### src/rtl/chip_dma_pkg.sv
// Shared owner codes, slot map and DMACON bit positions
// for the chip-bus DMA slot scheduler.
package chip_dma_pkg;

   localparam int HPOS_W = 9;

   typedef enum logic [3:0] {
      OWN_IDLE = 4'd0,
      OWN_REF  = 4'd1,
      OWN_DSK  = 4'd2,
      OWN_AUD  = 4'd3,
      OWN_SPR  = 4'd4,
      OWN_BPL  = 4'd5,
      OWN_COP  = 4'd6,
      OWN_BLT  = 4'd7,
      OWN_CPU  = 4'd8
   } owner_e;

   localparam logic [HPOS_W-1:0] REF_SLOT0     = 9'h001;
   localparam logic [HPOS_W-1:0] DSK_SLOT0     = 9'h009;
   localparam logic [HPOS_W-1:0] AUD_SLOT0     = 9'h00F;
   localparam logic [HPOS_W-1:0] SPR_SLOT0     = 9'h017;
   localparam logic [HPOS_W-1:0] SPR_SLOT_LAST = 9'h035;

   localparam int DMA_DMAEN = 9;
   localparam int DMA_BPLEN = 8;
   localparam int DMA_COPEN = 7;
   localparam int DMA_BLTEN = 6;
   localparam int DMA_SPREN = 5;
   localparam int DMA_DSKEN = 4;

endpackage

### src/rtl/chip_dma_hctr.sv
// Horizontal beam counter in CCK units with NTSC long/short
// line alternation and a one-clock line start strobe.
module chip_dma_hctr
   import chip_dma_pkg::*;
#(
   parameter int HTOT_SHORT = 227,
   parameter int HTOT_LONG  = 228
) (
   input  logic              clk_i,
   input  logic              rst_i,
   input  logic              cck_ena_i,
   input  logic              ntscn_pal_i,
   output logic [HPOS_W-1:0] hpos_o,
   output logic [HPOS_W-1:0] hpos_next_o,
   output logic              lol_o,
   output logic              line_strt_o
);

   logic [HPOS_W-1:0] hpos_q, hpos_d;
   logic [HPOS_W-1:0] hpos_last;
   logic              lol_q, lol_d;
   logic              line_strt_q, line_strt_d;
   logic              wrap;

   assign hpos_last = lol_q ? HPOS_W'(HTOT_LONG - 1)
                            : HPOS_W'(HTOT_SHORT - 1);
   assign wrap        = (hpos_q == hpos_last);
   assign hpos_next_o = wrap ? '0 : hpos_q + HPOS_W'(1);

   // PAL always runs short lines; NTSC alternates at every wrap
   always_comb begin
      hpos_d      = hpos_q;
      lol_d       = lol_q;
      line_strt_d = 1'b0;
      if (cck_ena_i) begin
         hpos_d      = hpos_next_o;
         line_strt_d = wrap;
         if (wrap) begin
            lol_d = ~ntscn_pal_i & ~lol_q;
         end
      end
   end

   always_ff @(posedge clk_i) begin
      if (rst_i) begin
         hpos_q      <= '0;
         lol_q       <= 1'b0;
         line_strt_q <= 1'b0;
      end else begin
         hpos_q      <= hpos_d;
         lol_q       <= lol_d;
         line_strt_q <= line_strt_d;
      end
   end

   assign hpos_o      = hpos_q;
   assign lol_o       = lol_q;
   assign line_strt_o = line_strt_q;

endmodule

### src/rtl/chip_dma_slot_sched.sv
// Per-CCK chip-bus owner selection: fixed-slot DMA, bitplane
// steal, copper, blitter with CPU nice-mode fairness, CPU.
module chip_dma_slot_sched
   import chip_dma_pkg::*;
#(
   parameter int HTOT_SHORT = 227,
   parameter int HTOT_LONG  = 228,
   parameter int NICE_LIMIT = 3
) (
   input  logic              main_clk,
   input  logic              main_rst,
   input  logic              cck_ena,
   input  logic              ntscn_pal,
   input  logic [9:0]        dmacon,
   input  logic              bltpri,
   input  logic              dsk_req,
   input  logic [3:0]        aud_req,
   input  logic [7:0]        spr_req,
   input  logic              bpl_req,
   input  logic              cop_req,
   input  logic              blt_req,
   input  logic              cpu_req,
   output logic [HPOS_W-1:0] hpos,
   output logic              lol,
   output logic              line_strt,
   output logic [3:0]        own,
   output logic [2:0]        own_idx,
   output logic              cpu_gnt
);

   localparam int NICE_W = $clog2(NICE_LIMIT + 1);
   localparam logic [NICE_W-1:0] NICE_MAX = NICE_W'(NICE_LIMIT);

   logic [HPOS_W-1:0] slot;
   logic              ref_slot, dsk_slot, aud_slot, spr_slot;
   logic [1:0]        aud_k;
   logic [2:0]        spr_n;
   logic              forced_cpu;

   owner_e            own_q, own_d;
   logic [2:0]        idx_q, idx_d;
   logic [NICE_W-1:0] nice_q, nice_d;

   chip_dma_hctr #(
      .HTOT_SHORT (HTOT_SHORT),
      .HTOT_LONG  (HTOT_LONG)
   ) u_hctr (
      .clk_i       (main_clk),
      .rst_i       (main_rst),
      .cck_ena_i   (cck_ena),
      .ntscn_pal_i (ntscn_pal),
      .hpos_o      (hpos),
      .hpos_next_o (slot),
      .lol_o       (lol),
      .line_strt_o (line_strt)
   );

   assign ref_slot = slot[0] && (slot <= REF_SLOT0 + 9'd6);
   assign dsk_slot = (slot == DSK_SLOT0)
                  || (slot == DSK_SLOT0 + 9'd2)
                  || (slot == DSK_SLOT0 + 9'd4);
   assign aud_slot = slot[0] && (slot >= AUD_SLOT0)
                  && (slot <= AUD_SLOT0 + 9'd6);
   assign spr_slot = slot[0] && (slot >= SPR_SLOT0)
                  && (slot <= SPR_SLOT_LAST);
   assign aud_k    = 2'((slot - AUD_SLOT0) >> 1);
   assign spr_n    = 3'((slot - SPR_SLOT0) >> 2);

   assign forced_cpu = !bltpri && (nice_q == NICE_MAX);

   // Bitplane fetch may only steal sprite and free slots
   always_comb begin
      own_d = OWN_IDLE;
      idx_d = '0;
      if (ref_slot) begin
         own_d = OWN_REF;
      end else if (!dmacon[DMA_DMAEN]) begin
         own_d = cpu_req ? OWN_CPU : OWN_IDLE;
      end else if (bpl_req && dmacon[DMA_BPLEN]
                   && !dsk_slot && !aud_slot) begin
         own_d = OWN_BPL;
      end else if (dsk_slot && dmacon[DMA_DSKEN] && dsk_req) begin
         own_d = OWN_DSK;
      end else if (aud_slot && dmacon[aud_k] && aud_req[aud_k]) begin
         own_d = OWN_AUD;
         idx_d = {1'b0, aud_k};
      end else if (spr_slot && dmacon[DMA_SPREN] && spr_req[spr_n]) begin
         own_d = OWN_SPR;
         idx_d = spr_n;
      end else if (!slot[0] && dmacon[DMA_COPEN] && cop_req) begin
         own_d = OWN_COP;
      end else if (dmacon[DMA_BLTEN] && blt_req && !forced_cpu) begin
         own_d = OWN_BLT;
      end else if (cpu_req) begin
         own_d = OWN_CPU;
      end
   end

   always_comb begin
      nice_d = nice_q;
      if (own_d == OWN_BLT && cpu_req) begin
         if (nice_q != NICE_MAX) begin
            nice_d = nice_q + NICE_W'(1);
         end
      end else if (own_d == OWN_CPU || !cpu_req) begin
         nice_d = '0;
      end
   end

   always_ff @(posedge main_clk) begin
      if (main_rst) begin
         own_q  <= OWN_IDLE;
         idx_q  <= '0;
         nice_q <= '0;
      end else if (cck_ena) begin
         own_q  <= own_d;
         idx_q  <= idx_d;
         nice_q <= nice_d;
      end
   end

   assign own     = own_q;
   assign own_idx = idx_q;
   assign cpu_gnt = (own_q == OWN_CPU);

endmodule

### config.mk
export PLATFORM = asap7
export DESIGN_NAME = chip_dma_slot_sched
export DESIGN_NICKNAME = d
export VERILOG_FILES = /design/src/rtl/chip_dma_pkg.sv /design/src/rtl/chip_dma_hctr.sv /design/src/rtl/chip_dma_slot_sched.sv
export SDC_FILE = /design/constraint.sdc
export NUM_CORES = 1
export LEC_CHECK = 0
export BUFFER_PORTS_ARGS = -buffer_cell BUFx2_ASAP7_75t_R
export CAP_MARGIN = 20
export CORE_MARGIN = 2
export CORE_UTILIZATION = 53
export CORNER = TC
export CTS_BUF_LIST = BUFx8_ASAP7_75t_R BUFx16f_ASAP7_75t_R
export CTS_CLUSTER_SIZE = 28
export DETAILED_ROUTE_END_ITERATION = 12
export PLACE_DENSITY = 0.8
export SLEW_MARGIN = 20
export SYNTH_ARGS = -nofsm -noshare
export SYNTH_HDL_FRONTEND = slang
export SYNTH_SLANG_ARGS = --single-unit
### constraint.sdc
# times in ps, capacitances in fF
create_clock -name main_clk -period 540 [get_ports main_clk]
set_input_delay 54 -clock main_clk [delete_from_list [all_inputs] [get_ports main_clk]]
set_output_delay 54 -clock main_clk [all_outputs]
set_load 3 [all_outputs]
# Word-level counts from Yosys, hierarchy flattened
# Cells that the tools add are included.
# Widths: inputs -> output; s select.
[classes]
n_eq_ne = 10
addsub = 4
n_bitwise = 4
reduce_logical = 33
n_lt_le_gt_ge = 8
muxes = 26
[op_table]
columns = ["operator", "n"]
rows = [
  ["$mux 4", 9],
  ["$eq 9x4->1 const B", 3],
  ["$logic_and 1x1->1", 20],
  ["$mux 3", 6],
  ["$add 9x1->9 const B", 1],
  ["$eq 9x9->1", 1],
  ["$ge 9x4->1 const B", 1],
  ["$ge 9x5->1 const B", 1],
  ["$le 9x3->1 const B", 1],
  ["$le 9x5->1 const B", 1],
  ["$le 9x6->1 const B", 1],
  ["$mux 9", 1],
  ["$eq 4x4->1 const B", 2],
  ["$logic_not 1->1", 6],
  ["$mux 2", 3],
  ["$lt 2x5->1 const B", 1],
  ["$sub 5x5->5 const B", 1],
  ["$bmux 1 s2", 2],
  ["$eq 4x3->1 const B", 1],
  ["$lt 3x4->1 const B", 1],
  ["$mux 1", 4],
  ["$bmux 1 s3", 1],
  ["$logic_or 1x1->1", 3],
  ["$lt 2x3->1 const B", 1],
  ["11 further kinds", 13],
]
[word_totals]
word_cells = 91
inputBits = 32
register_bits = 20
out_inout_bits = 19

# Logic depth before layout (Yosys ltp)
# Gate-level depths: netlist (run 1).
[logic_depth]
depth_word = 18
mapped_depth = 12

# Cells and area by module
# Synthesis (run 1) repeated with hierarchy kept, for this count alone.
[unflattened]
hier_cells = 252
hier_area_um2 = 28.693
[modules_own_cells]
columns = ["module", "cells_per_inst", "area_per_inst_um2", "seq_area_each_um2", "n_inst"]
rows = [
  ["chip_dma_slot_sched", 158, 17.642, 2.624, 1],
  ["chip_dma_hctr", 94, 11.052, 3.208, 1],
]

# Least setup slack after synthesis (run 1)
# OpenSTA, ideal clock, no wires.
[synth_timing]
kind = "reg2reg"
start = "register u_hctr.hpos_q[0] (netlist: u_hctr.hpos_o[0])"
end = "register nice_q[1]"
stages_incl_launch_ff = 12
arrival_ps = 410.7
path_slack_ps = 108.2
synth_period_minus_slack_ps = 431.8
n_path_buf = 2
setup_ps = 21.1
path_cell_list = "DFFHQNx1 > BUFx6f > XNOR2x1 > AND5x2 > BUFx6f > AO211x2 > AND5x2 > AOI221x1 > OR3x1 > OR4x1 > OR3x1 > AOI21x1"
[synth_via]
elab_chain_cells = 17
elab_cells_between_ends = 54
[synth_lines]
columns = ["item", "line", "text"]
rows = [
  ["start, declared", "chip_dma_hctr.sv:19", "logic [HPOS_W-1:0] hpos_q, hpos_d;"],
  ["start signal, assigned", "chip_dma_hctr.sv:50", "hpos_q <= hpos_d;"],
  ["$add 9x1->9 / $eq 9x9->1 (equally long branches)", "chip_dma_hctr.sv:28, chip_dma_hctr.sv:27", ""],
  ["$mux 9 (*)", "chip_dma_hctr.sv:28", "assign hpos_next_o = wrap ? '0 : hpos_q + HPOS_W'(1);"],
  ["parallel branches: the longest is 10 deep, another holds $sub 5x5->5", "-", ""],
  ["$mux 4 (*)", "chip_dma_slot_sched.sv:75", "if (ref_slot) begin"],
  ["$eq 4x3->1 / $eq 4x4->1 (equally long branches)", "chip_dma_slot_sched.sv:101, chip_dma_slot_sched.sv:105", ""],
  ["$logic_and 1x1->1 / $logic_or 1x1->1 (equally long branches)", "chip_dma_slot_sched.sv:101, chip_dma_slot_sched.sv:105", ""],
  ["$ne 2x1->1 (no line) / $reduce_bool 2->1 (equally long branches)", "-", ""],
  ["$reduce_and 3->1 (no line)", "-", ""],
  ["end signal, assigned", "chip_dma_slot_sched.sv:118", "nice_q <= nice_d;"],
  ["end, declared", "chip_dma_slot_sched.sv:42", "logic [NICE_W-1:0] nice_q, nice_d;"],
]
# Every way passes the cells marked *. The select of a mux whose other input is x is not followed.
# A chain may end at the register's enable or synchronous reset.

# Final worst setup path (run 1)
[layout_timing]
start = "register u_hctr.hpos_q[4] (netlist: u_hctr.hpos_o[4])"
end = "register nice_q[1]"
# Same word-level chain as after synthesis.

==> results of run 1 <==
-- cells by family after synthesis --
logic type                after synthesis  synth area share (%)
and+or+nand+nor                        86                  31.5
buffers and inverters                  44                  10.2
xor gates and xnor gates                9                  5.27
AOI/OAI and AO/OA                      74                  32.0
DFF                                    20                  21.1
-- metal layers --
layer	wire length (µm)	share of wire, %	vias to the layer above	GRT usage (%)
M1	-	-	922	-
M2	241	36	1281	13.2
M3	310	47	144	12.6
M4	65	9.8	34	2.05
M5	44	6.7	0	3.07
M6	0	0	0	0
M7	0	0	-	0
-- state kept, by name, summed over array words and instances (netlist names) --
name,count
nice_q,2
own_idx,3
u_hctr.line_strt_o,1
u_hctr.hpos_o,9
u_hctr.lol_o,1
own,4
-- power by group through the flow --
| stage | Sequential (mW) | Combinational (mW) | Clock [mW] |
|---|---|---|---|
| 6_report | 0.0487 | 0.0427 | 0.0355 |
| 2_1_floorplan | 0.0488 | 0.0359 | 0 |
| 3_3_place_gp | 0.0501 | 0.0422 | 0 |
| 5_1_grt | 0.0487 | 0.0445 | 0.0376 |
| 3_5_place_dp | 0.0501 | 0.0425 | 0 |
| 4_1_cts | 0.0487 | 0.0426 | 0.0357 |
-- cell usage in the layout, fill, tap and decap left out, types with 8 or more instances in the layout --
master	count
OA211x2	13
XNOR2x2	8
BUFx2	50
AOI21x1	8
AO21x1	14
AND3x1	16
OR3x1	16
OA21x2	16
NAND2x1	14
DFFHQNx1	20
INVx1	23
-- path summary, 6_finish.rpt --
check | from | endpoint | slack (ps) | depth (start not counted)
worst max-delay path | u_hctr.hpos_o[4] | nice_q[1] | 88 | 9
worst min-delay path | main_rst | nice_q[1] | 32 | 2
worst max register to register | u_hctr.hpos_o[4] | nice_q[1] | 88 | 9
worst min register to register | own[3] | own[3] | 66 | 2
-- through the flow --
| stage | cells | area [µm²] | power (mW) |
|---|---|---|---|
| 6_report | 325 | 32.2 | 0.127 |
| 5_1_grt | 325 | 32.2 | 0.131 |
| 4_1_cts | 325 | 32.2 | 0.127 |
| 3_5_place_dp | 321 | 31.6 | 0.0926 |
| 3_3_place_gp | 321 | 31.6 | 0.0923 |
| 2_1_floorplan | 233 | 27.7 | 0.0847 |
-- final cells by class --
cell class | instances | area (µm²)
clock buffers | 3 | 0.525
inverters | 26 | 1.18
multi-input cells | 169 | 19.0
clock inverters | 1 | 0.0729
repair buffers | 54 | 3.99
well taps | 52 | 1.52
flip-flops and latches | 20 | 5.83
fillers | 309 | 17.9
-- critical path, delay by kind of cell (launching register included) --
family           cells  cell delay, ps
XOR/XNOR             1              42
AND/OR/NAND/NOR      5             254
flip-flops           1              73
AO/OA/AOI/OAI        3              69
==> results by stage, run 1 <==
Worst setup path:
- In this design, the stage delay of the slowest critical-path cell is between 80 and 90 ps.
- The maximum fanout count along the critical path is 7.
- The worst endpoint data arrival time is 486 ps.
- The critical path capture point type is a flop.
- Walking the worst path, the cells encountered are OR5x1, XNOR2x2, AO21x1, AND5x2, AOI221x1, OR3x1, OR4x1, OR3x1, AOI21x1.
- Counting stages on the worst path, the most repeated cell is OR3x1.
- The critical path in this run is classified as flop to flop.
- The cell with the biggest individual delay on the critical path is OR5x1.
- The startpoint kind of the worst setup timing path is a flop.
- The data required time of the critical path is 574 ps.

GRT:
- The aggregate global routing overflow is 0.
- Global routing consumed, over all layers together, approximately 6.4% of the routing resources.
- The first global-routing pass estimated 1.04 mm of wire.
- The number of global-route vias before repair was roughly 2.2k.
- Entering global routing, the biggest net connects 23 pins.

Cells and area:
- The utilization after layout is between 60 and 70%.
- The total inserted antenna cells is 0.
- Relative to the synthesized area, the layout overhead comes to 16.2%.
- The fraction of final layout cells sized beyond drive strength 1 is 42.5%.
- The number of nets in the layout is 306.

Routing:
- For this block, the routed nets add up to roughly 660 µm of wire.
- The remaining design rule violation count is 0.
- The initial detailed-routing violation count is 64.
- The routed length per placed instance is 2.03 µm.
- The number of vias per cell after detailed routing is 7.33.
- Once detail routing completed, the nets flagged for antenna violations numbered 0.
- The first-pass iteration count of the detailed router is 3.
- The detailed-route via count is ~2.4k.

Synth:
- The share of the synthesized area in the top cell type is 21.1%.
- In the post-synthesis netlist, the biggest area contributors are DFFHQNx1 (21%), OA21x2 (5.9%), OA211x2 (5.5%).
- Summed over all instances, the cell type with the most area after synthesis is DFFHQNx1.
- The dominant cell by count in the synthesized netlist is INVx1.
- The commonest cells after synthesis are INVx1 (23), DFFHQNx1 (20), AND3x1 (16), OA21x2 (16), OR3x1 (16).
- The leading register cell type out of synthesis is DFFHQNx1.
- The share of async-settable or async-resettable flops after synthesis is 0%.
- For this run, the number of Yosys warnings is 1.
- The number of distinct library cell variants in the gate-level netlist after synthesis is 36.
- Synthesis inferred 20 register bits.
- The sequential element share of the synthesized area is 21.1%.
- After synthesis the cells add up to 27.7 µm².
- The synthesized area per cell is between 0.1 and 0.15 µm².
- Synthesis handed over a netlist of 233 instances.
- The synthesized net count is 265.

Power:
- The cell-internal power is between 80 and 90 µW.
- Net switching is 32.4% of the power.
- The analysis attributes to net switching a power of 41.0 µW.
- Per report_power, the sequential group accounts for 38.4% of the total.
- In this run, the clock network consumes roughly 28% of the power.
- The analysis attributes to cell leakage a power of 27.0 nW.
- The worst voltage drop across the vdd grid is around 1.1 mV.
- Combinational logic burns 33.6% of the power.
- The power density over the cells is about 4000 nW/µm².

Floorplanning:
- The floorplan has 26 rows.
- The die covers around 130 µm².
- The starting density of the core is between 50% and 60%.
- The number of placed I/O pins is 51.
- After floorplanning, the core was sized to cover 50.0 µm².
- The die outline width is 11.2 µm.
- The floorplan step set the die height to 11.2 µm.

Timing:
- Setup repair after global routing left no endpoint under its margin.
- The final critical path time including I/O delays and setup is 452 ps.
- On the final layout, the worst clock skew is 1.70 ps.
- The post-layout worst setup margin is 87.9 ps.
- The worst slew margin relative to its limit is between 40 and 50%.
- The share of the clock period used by the worst path after layout is between 80 and 90%.
- For the pin with the worst max-slew slack, the measured transition is 178 ps.
- The number of max-slew violations in the final report is 0.
- Static timing analysis puts the maximum clock frequency at 2.21 GHz.
- On the final layout, the worst hold slack is 32.3 ps.
- Summed over all failing endpoints, the final setup total negative slack is 0 ps.
- Setup violations remaining at the end of the flow were counted as 0.
- The total count of hold-check failures in the final report is 0.

Clock network:
- TritonCTS built the clock tree.
- In this run the number of H-tree levels came out at 1.
- The setup fix buffers added after clock tree synthesis is 0.
- The number of gates resized after cts is 0.
- The clock latency on the worst-skew pair is 45 ps.
- The clock transition at the registers of the reported paths is 16 ps.
- For this design, the sink count on the clock tree is 20.
- The hold-fix buffer count after cts is 0.
- The CTS root buffer is BUFx8.
- The clock buffer count from CTS is 3.
- The maximum root-to-sink buffer count is 2.

Placement:
- Buffers placed on the I/O ports in this run total 50.
- The worst setup slack after placement is 85.8 ps.
- The wire-length estimate of the detail-placed layout is 534 µm.
- The global placement routability congestion is 0.532.

Job:
- The total of max-cap violations is 0.

Status:
- The flow ran to the end, and the final reports show no timing, DRC or antenna violations.

Hold path:
- The worst hold path belongs to the class input pin to flop.
Note: power is estimated with default switching activity, not from simulation.
==> inputs of run 2 (changes only) <==
ABC_AREA = 1   (was unset)
CORE_UTILIZATION = 51   (was 53)
PLACE_DENSITY = 0.79   (was 0.8)
clock period = 385 ps   (was 540 ps; I/O delays follow)
==> results by stage, run 2 <==
GRT:
- The aggregate global routing overflow is 0.
- The largest net degree at the start of global routing is 20.
- Global routing used 6.62% of the available tracks.
- The wire length of the first global-routing pass is 1.30 mm.
- The M4 global-route usage is 1.40%.
- The layer carrying the most global-route usage is M3.
- Global routing used 13.3% of the available M2 tracks.
- The number of global-route vias before repair is about 2.7k.
- The M3 track demand over resource in global routing is 14.5%.

Synth:
- When the netlist entered floorplanning its net count stood at 322.
- DFFHQNx1 takes more of the synthesized area than any other cell.
- Counting flops and latches in the post-synthesis netlist gives 20.
- The share of the synthesized area in the top cell type is 17.4%.
- For this run, the leading register cell type out of synthesis is DFFHQNx1.
- By count the netlist is led by INVx1 (40), AOI21x1 (35), OAI21x1 (25).
- After synthesis, flip-flops and latches occupy 17.4% of the total area.
- For this run, asynchronously set or reset flops after synthesis account for 0%.
- Synthesis produced 290 cells.
- After synthesis, the cell types taking the most area are DFFHQNx1 (17%), AOI21x1 (12%), OAI21x1 (8.7%).
- The number of distinct library cell variants in the gate-level netlist after synthesis is 30.
- The synthesized area per cell is between 0.1 and 0.15 µm².
- Yosys instantiated no cell more often than INVx1.
- In this run the cell area of the synthesized design comes to 33.5 µm².
- For this run, the number of Yosys warnings is 1.

Routing:
- The remaining design rule violation count is 0.
- The initial detailed-routing violation count is 43.
- The overall routed net length is 796 µm.
- The number of vias per cell after detailed routing is 6.20.
- Detailed routing inserted a total of between 2k and 3k vias.
- After detailed routing, the average wire length per cell comes to 1.75 µm.
- The number of antenna-violating nets in the routed design is 0.
- The first TritonRoute pass finished after 2 iterations.

Worst setup path:
- Counting stages on the worst path, the most repeated cell is AOI21x1.
- The worst setup path is launched from a flop.
- The capture point of the critical path is nice_q[0].
- The launch point of the worst reg-to-reg path is u_hctr.hpos_o[1].
- The signal on the critical path passes through NOR2x2, AND2x4, NAND2x2, XOR2x2, AOI21x1, NOR2x2, BUFx6f, AO21x1, NAND2x1, INVx1, OAI21x1, AOI21x1, OAI21x1, NOR3x1, AOI21x1, NOR2x1, AOI21x1.
- The worst endpoint data arrival time is 461 ps.
- The number of cells on the worst reg-to-reg path is 17.
- The data required time of the critical path is 418 ps.
- The setup slack of the most critical reg-to-reg path is -43 ps.
- The type of the setup path with the least slack is flop to flop.
- The source of the critical timing path is u_hctr.hpos_o[1].
- The peak per-stage delay on the critical path is 73 ps.
- The critical path capture point type is a flop.
- The maximum fanout count along the critical path is 5.
- The worst register-to-register path ends at nice_q[0].
- The cell with the biggest individual delay on the critical path is DFFHQNx1.

Cells and area:
- The finished cells cover 44.6 µm².
- Leaving out fill and tap cells, the most frequent cells in the layout are BUFx3 (59), BUFx2 (50), INVx1 (39).
- Counting the fill cells in the layout gives 340.
- The flip-flop count of the largest register, all copies and words added is 9.
- Leaving out fill and tap cells, the most frequent cell in the layout is BUFx3.
- 0 antenna diodes ended up in the layout.
- At the end of the flow the core is filled with cells to 70.9%.
- The number of nets in the layout is about 430.
- In the final layout, the share of cells above drive strength 1 is approximately half.
- The synthesis-to-layout area growth is 33.2%.

Status:
- The checks that failed: setup timing.
- The flow ran to the end, but the final reports show violations.

Clock network:
- The maximum level of the CTS H-tree is 1.
- TritonCTS created 3 clock buffers.
- The number of clock sinks seen by CTS is 20.
- Clock latency on the worst-skew pair, taken at its later pin, is between 40 and 50 ps.
- Clock-pin slew was measured on the worst setup and hold paths at 17 ps.
- The TritonCTS clock tree is done.
- The maximum root-to-sink buffer count is 2.
- The CTS root buffer is BUFx8.

Power:
- The worst-case IR drop observed on VDD is 1.34 mV.
- The share of total power dissipated in sequential elements is 29.0%.
- The power density over the cells is between 5000 and 6000 nW/µm².
- The switching portion of total power is 38.1%.
- For this design the static power due to leakage is 42.4 nW.
- The cell-internal power is 147 µW.
- The clock network fraction of design power is about a fifth.
- The net switching power is 90.2 µW.
- Of the total power, combinational logic draws 49.9%.

Timing:
- The number of max-slew violations in the final report is 0.
- The share of the clock period used by the worst path after layout is 111%.
- The final critical path time including I/O delays and setup is 428 ps.
- The total setup violations reported at the end of the flow is 8.
- The worst slew margin relative to its limit is approximately half.
- For this run, the top clock speed supported by timing is 2.34 GHz.
- The slew at the pin with the worst max-slew slack is around 160 ps.
- The total count of hold-check failures in the final report is 0.
- The post-layout worst setup margin is -43.0 ps.
- Setup repair after global routing could not meet its margin everywhere.
- For the final database, setup skew stands at 2.19 ps.

Floorplanning:
- The floorplan die area is 147 µm².
- Measured along the y axis, the die boundary spans 12.1 µm.
- The floorplan has 29 rows.
- For this configuration, the core starts out at a cell density of a little over half.
- The die outline width is 12.1 µm.
- After floorplanning, the core was sized to cover ~63 µm².
- 51 I/O pins were placed.

Placement:
- The HPWL after detailed placement is 674 µm.
- The number of buffer cells added on primary ports is 50.
- Routability-driven placement finished with a final weighted congestion of ~0.57.
- The standard cell area after detailed placement is 43.1 µm².
- Timing analysis after detailed placement gives a worst setup slack of -54.7 ps.

Hold path:
- In this run the worst hold path is classified as input pin to flop.

Job:
- The total of max-cap violations is 0.
[run 2: changes by cell type after synthesis, moves of 6 or more]
| cell | delta |
|---|---|
| AND3x1 | -7 |
| AND4x1 | -6 |
| AOI21x1 | +27 |
| BUFx2 | -8 |
| INVx1 | +17 |
| NAND2x1 | +10 |
| NAND2x2 | +7 |
| NAND3x1 | +11 |
| NOR2x1 | +16 |
| OA211x2 | -10 |
| OAI21x1 | +19 |
| OR3x1 | -15 |
| XNOR2x2 | -6 |
| XOR2x2 | +11 |
[run 2: cell families after synthesis]
logic type / share of synthesized area [%]
flip-flops: 17.4
buffers and inverters: 11.3
AND/OR/NAND/NOR: 34.8
XOR/XNOR: 6.22
AO/OA/AOI/OAI: 30.3
[run 2: final cells by class]
class | instances | area [µm²] | share of cell area, %
multi-input cells | 208 | 24.2 | 54.3
flip-flops and latches | 20 | 5.85 | 13.1
repair buffers | 115 | 9.68 | 21.7
well taps | 58 | 1.69 | 3.79
inverters | 51 | 2.58 | 5.78
clock buffers | 3 | 0.525 | 1.18
clock inverters | 1 | 0.0729 | 0.163
[run 2: worst min path at each step]
| stage | endpoint | from | cells after the start |
|---|---|---|---|
| floorplan | u_hctr.lol_o | ntscn_pal | 2 |
| global placement | own_idx[1] | own_idx[1] | 3 |
| detailed placement | own_idx[1] | own_idx[1] | 3 |
| CTS | u_hctr.lol_o | ntscn_pal | 3 |
| global route | u_hctr.lol_o | ntscn_pal | 3 |
| finish | u_hctr.lol_o | ntscn_pal | 3 |
[run 2: routing by layer]
| metal | vias up | routed length, µm |
|---|---|---|
| M6 | 0 | 0 |
| M3 | 144 | 410 |
| M1 | 1153 | - |
| M5 | 0 | 41 |
| M2 | 1493 | 289 |
| M4 | 35 | 55 |
| M7 | - | 0 |
[run 2: timing repair]
| item | CTS | global route |
|---|---|---|
| endpoints found under the setup margin | 7 | 9 |
| pin swaps | 18 | 7 |
| setup buffers | 5 | 2 |
| gates resized for setup | 8 | 1 |
| hold buffers | 0 | 0 |
[run 2: through the flow]
stage / hold WS (ps) / instances / power [mW] / TNS (ps)
6_report: 17.9 / 456 / 0.237 / -181
5_1_grt: 18.6 / 456 / 0.244 / -295
4_1_cts: 18.2 / 455 / 0.236 / -148
3_5_place_dp: 66.7 / 446 / 0.184 / -208
3_3_place_gp: 66.8 / 446 / 0.183 / -138
2_1_floorplan: 51.9 / 290 / 0.150 / -141
[run 2: power by group through the flow]
stage | Sequential [mW] | Clock (mW) | Combinational [mW]
final | 0.0687 | 0.0501 | 0.118
after global routing | 0.0688 | 0.0517 | 0.123
after detailed placement | 0.0705 | 0 | 0.114
after CTS | 0.0687 | 0.0497 | 0.118
after global placement | 0.0704 | 0 | 0.112
after floorplan | 0.0693 | 0 | 0.0806
[run 2: critical path: cells and delay by family, from the launching register on]
| kind | cells | cell delay (ps) |
|---|---|---|
| AO/OA/AOI/OAI | 7 | 128 |
| XOR/XNOR | 1 | 31 |
| buffers and inverters | 2 | 38 |
| flip-flops | 1 | 73 |
| AND/OR/NAND/NOR | 7 | 142 |
==> inputs of run 3 (changes only) <==
CELL_PAD_IN_SITES_DETAIL_PLACEMENT = 0   (was unset)
CELL_PAD_IN_SITES_GLOBAL_PLACEMENT = 2   (was unset)
CORE_UTILIZATION = 32   (was 51)
PLACE_DENSITY = unset   (was 0.79)
PLACE_DENSITY_LB_ADDON = 0.1   (was unset)
==> results by stage, run 3 (same netlist as run 2, synthesis figures left out) <==
Routing:
- The routed length per placed instance is 1.71 µm.
- For this block, the routed nets add up to 804 µm of wire.
- In this run, the number of DRC markers left after iteration 0 of detailed routing was 30.
- The first-pass iteration count of the detailed router is 3.
- The number of vias per cell after detailed routing is roughly 5.7.
- The detailed-route via count is 2,658.
- The detail route stage leaves a number of antenna-violating nets equal to 0.
- For this run, design rule violations remaining after detail routing come to 0.

Cells and area:
- Leaving out fill and tap cells, the most frequent cells in the layout are BUFx3 (56), BUFx2 (50), INVx1 (40).
- The register with the most flip-flops in the layout has 9 of them.
- Relative to the synthesized area, the layout overhead comes to 33.5%.
- The total inserted antenna cells is 0.
- The final layout contains 429 nets.
- Leaving out fill and tap cells, the most frequent cell in the layout is BUFx3.
- The fraction of final layout cells sized beyond drive strength 1 is between 40% and 50%.
- The number of inserted filler cells in the final layout is 583.
- The utilization after layout is 44.1%.

Clock network:
- The clock latency on the worst-skew pair is 45 ps.
- The maximum root-to-sink buffer count is 2.
- The number of hold buffers added after CTS was 0.
- TritonCTS built the clock tree.
- The CTS root buffer is BUFx8.
- The clock transition at the registers of the reported paths is about 17 ps.
- The clock buffer count from CTS is 3.
- CTS built an H-tree with a depth of 1.
- The number of clock sinks seen by CTS is 20.

Worst setup path:
- The launch point of the worst reg-to-reg path is u_hctr.hpos_o[1].
- Walking the worst path, the cells encountered are NOR2x2, AND2x4, NAND2x1, XOR2x2, AOI21x1, NOR2x2, BUFx6f, AO21x1, NAND2x1, INVx1, OAI21x1, AOI21x1, OAI21x1, NOR3x1, AOI21x1, NOR2x1, AOI21x1.
- The critical path capture point type is a flop.
- In this run the number of cells on the critical path is 17.
- The worst setup path is launched from a flop.
- The setup slack of the most critical reg-to-reg path is -38 ps.
- The most critical setup path has its startpoint at u_hctr.hpos_o[1].
- The critical path's most frequent cell is AOI21x1.
- For the worst setup path, the data arrival time is 457 ps.
- The number of cells on the worst reg-to-reg path is 17.
- The reg-to-reg critical path endpoint is nice_q[0].
- The peak per-stage delay on the critical path is 70 ps.
- Along the worst path, the maximum fanout reaches 5.
- The data required time of the critical path is around 420 ps.
- The number of buffer and inverter instances along the worst setup path is 2.
- The type of the setup path with the least slack is flop to flop.
- The kind of cell adding the most delay to the critical path is simple AND/OR/NAND/NOR gates.
- The cell with the biggest individual delay on the critical path is DFFHQNx1.

Timing:
- The number of max-slew violations in the final report was 0.
- Between clock sinks in the finished design, the worst skew comes to 1.79 ps.
- The post-layout worst setup margin is -38.3 ps.
- The total count of hold-check failures in the final report is 0.
- The worst path in the final design needs a cycle of 423 ps, including I/O delays and setup.
- Setup violations remaining at the end of the flow were counted as 7.
- Setup repair after global routing could not meet its margin everywhere.
- The share of the clock period used by the worst path after layout is 110%.
- The worst slew margin relative to its limit is 50.4%.
- The slew at the pin with the worst max-slew slack is 159 ps.
- Hold is met by between 15 and 20 ps.
- The maximum achievable frequency is 2.36 GHz.
- Summed over all failing endpoints, the final setup total negative slack is -151 ps.

Floorplanning:
- For this configuration, the core starts out at a cell density of about a third.
- The floorplan die area is 203 µm².
- The floorplan step set the die height to between 10 and 15 µm.
- The number of placed I/O pins is 51.
- The die outline width is 14.2 µm.
- The number of standard-cell rows in the floorplan is 37.
- The core area is 101 µm².

Placement:
- After legalization and detailed placement, the total HPWL measured 707 µm.
- The global placement routability congestion is roughly 0.54.
- The number of buffer cells added on primary ports is 50.

Status:
- The checks that failed: setup timing.
- The flow ran to the end, but the final reports show violations.

Power:
- The worst voltage drop across the vdd grid is 1.94 mV.
- For this design the ratio of total power to cell area is between 5000 and 6000 nW/µm².
- For this design the static power due to leakage is roughly 42 nW.

Job:
- The total of max-cap violations is 0.

GRT:
- The number of global-route vias before repair is 2,690.
- The largest net degree at the start of global routing is 20.
- After global routing the overflow that remains totals 0.
- The first global-routing pass estimated between 1 and 1.5 mm of wire.
- In the global route stage, overall resource usage came out at 5.02%.

Hold path:
- The worst hold path endpoint is nice_q[1].
- The classification of the worst-slack hold path is input pin to flop.
- Counting instances, the worst hold path has a depth of 2.
- The worst hold path begins at main_rst.
[run 3: cell count changes in the layout (fill, tap and decap cells not counted)]
cell	previous run	this run
NAND3x1	12	13
NAND2x2	11	9
NAND3x2	3	2
NAND2x1	20	22
DFFHQNx1	19	20
INVx2	7	6
BUFx3	59	56
BUFx6f	6	7
INVx1	39	40
DFFHQNx2	1	0
[run 3: area by class of cell]
type	instances	area [µm²]	area share, %
multi-input cells	208	24.0	53.7
repair buffers	113	9.56	21.4
flip-flops and latches	20	5.83	13.0
inverters	51	2.57	5.74
well taps	74	2.16	4.83
clock buffers	3	0.525	1.17
clock inverters	1	0.0729	0.163
[run 3: layer usage]
layer	global-route usage, %	vias to the layer above	wire [µm]
M3	10.1	99	376
M6	0	0	0
M4	1.15	32	46
M5	1.76	0	38
M7	0	-	0
M1	-	1149	-
M2	11.3	1378	342
[run 3: timing repair]
| item | CTS | global route |
|---|---|---|
| setup buffers | 2 | 2 |
| gates resized for setup | 2 | 2 |
| hold endpoints to repair | 0 | 0 |
| setup endpoints to repair | 7 | 9 |
| pin swaps | 11 | 3 |
[run 3: power breakdown]
group	internal (mW)	switching (mW)
clock network	0.0276	0.0218
logic	0.0522	0.0629
registers	0.0651	0.00302
[run 3: metrics by stage]
stage,cells,cell area (µm²),power [mW],setup WS [ps]
2_1_floorplan,290,33.5,0.150,-45.6
3_3_place_gp,462,43.6,0.184,-47.3
3_5_place_dp,462,43.6,0.184,-48.8
4_1_cts,468,44.4,0.234,-39.1
5_1_grt,470,44.7,0.242,-60.1
6_report,470,44.7,0.233,-38.3
[run 3: how the worst max path moves through the flow]
stage,endpoint,slack [ps]
floorplan,nice_q[0],-46
global placement,nice_q[0],-47
detailed placement,nice_q[0],-49
CTS,nice_q[0],-39
global route,nice_q[0],-60
finish,nice_q[0],-38
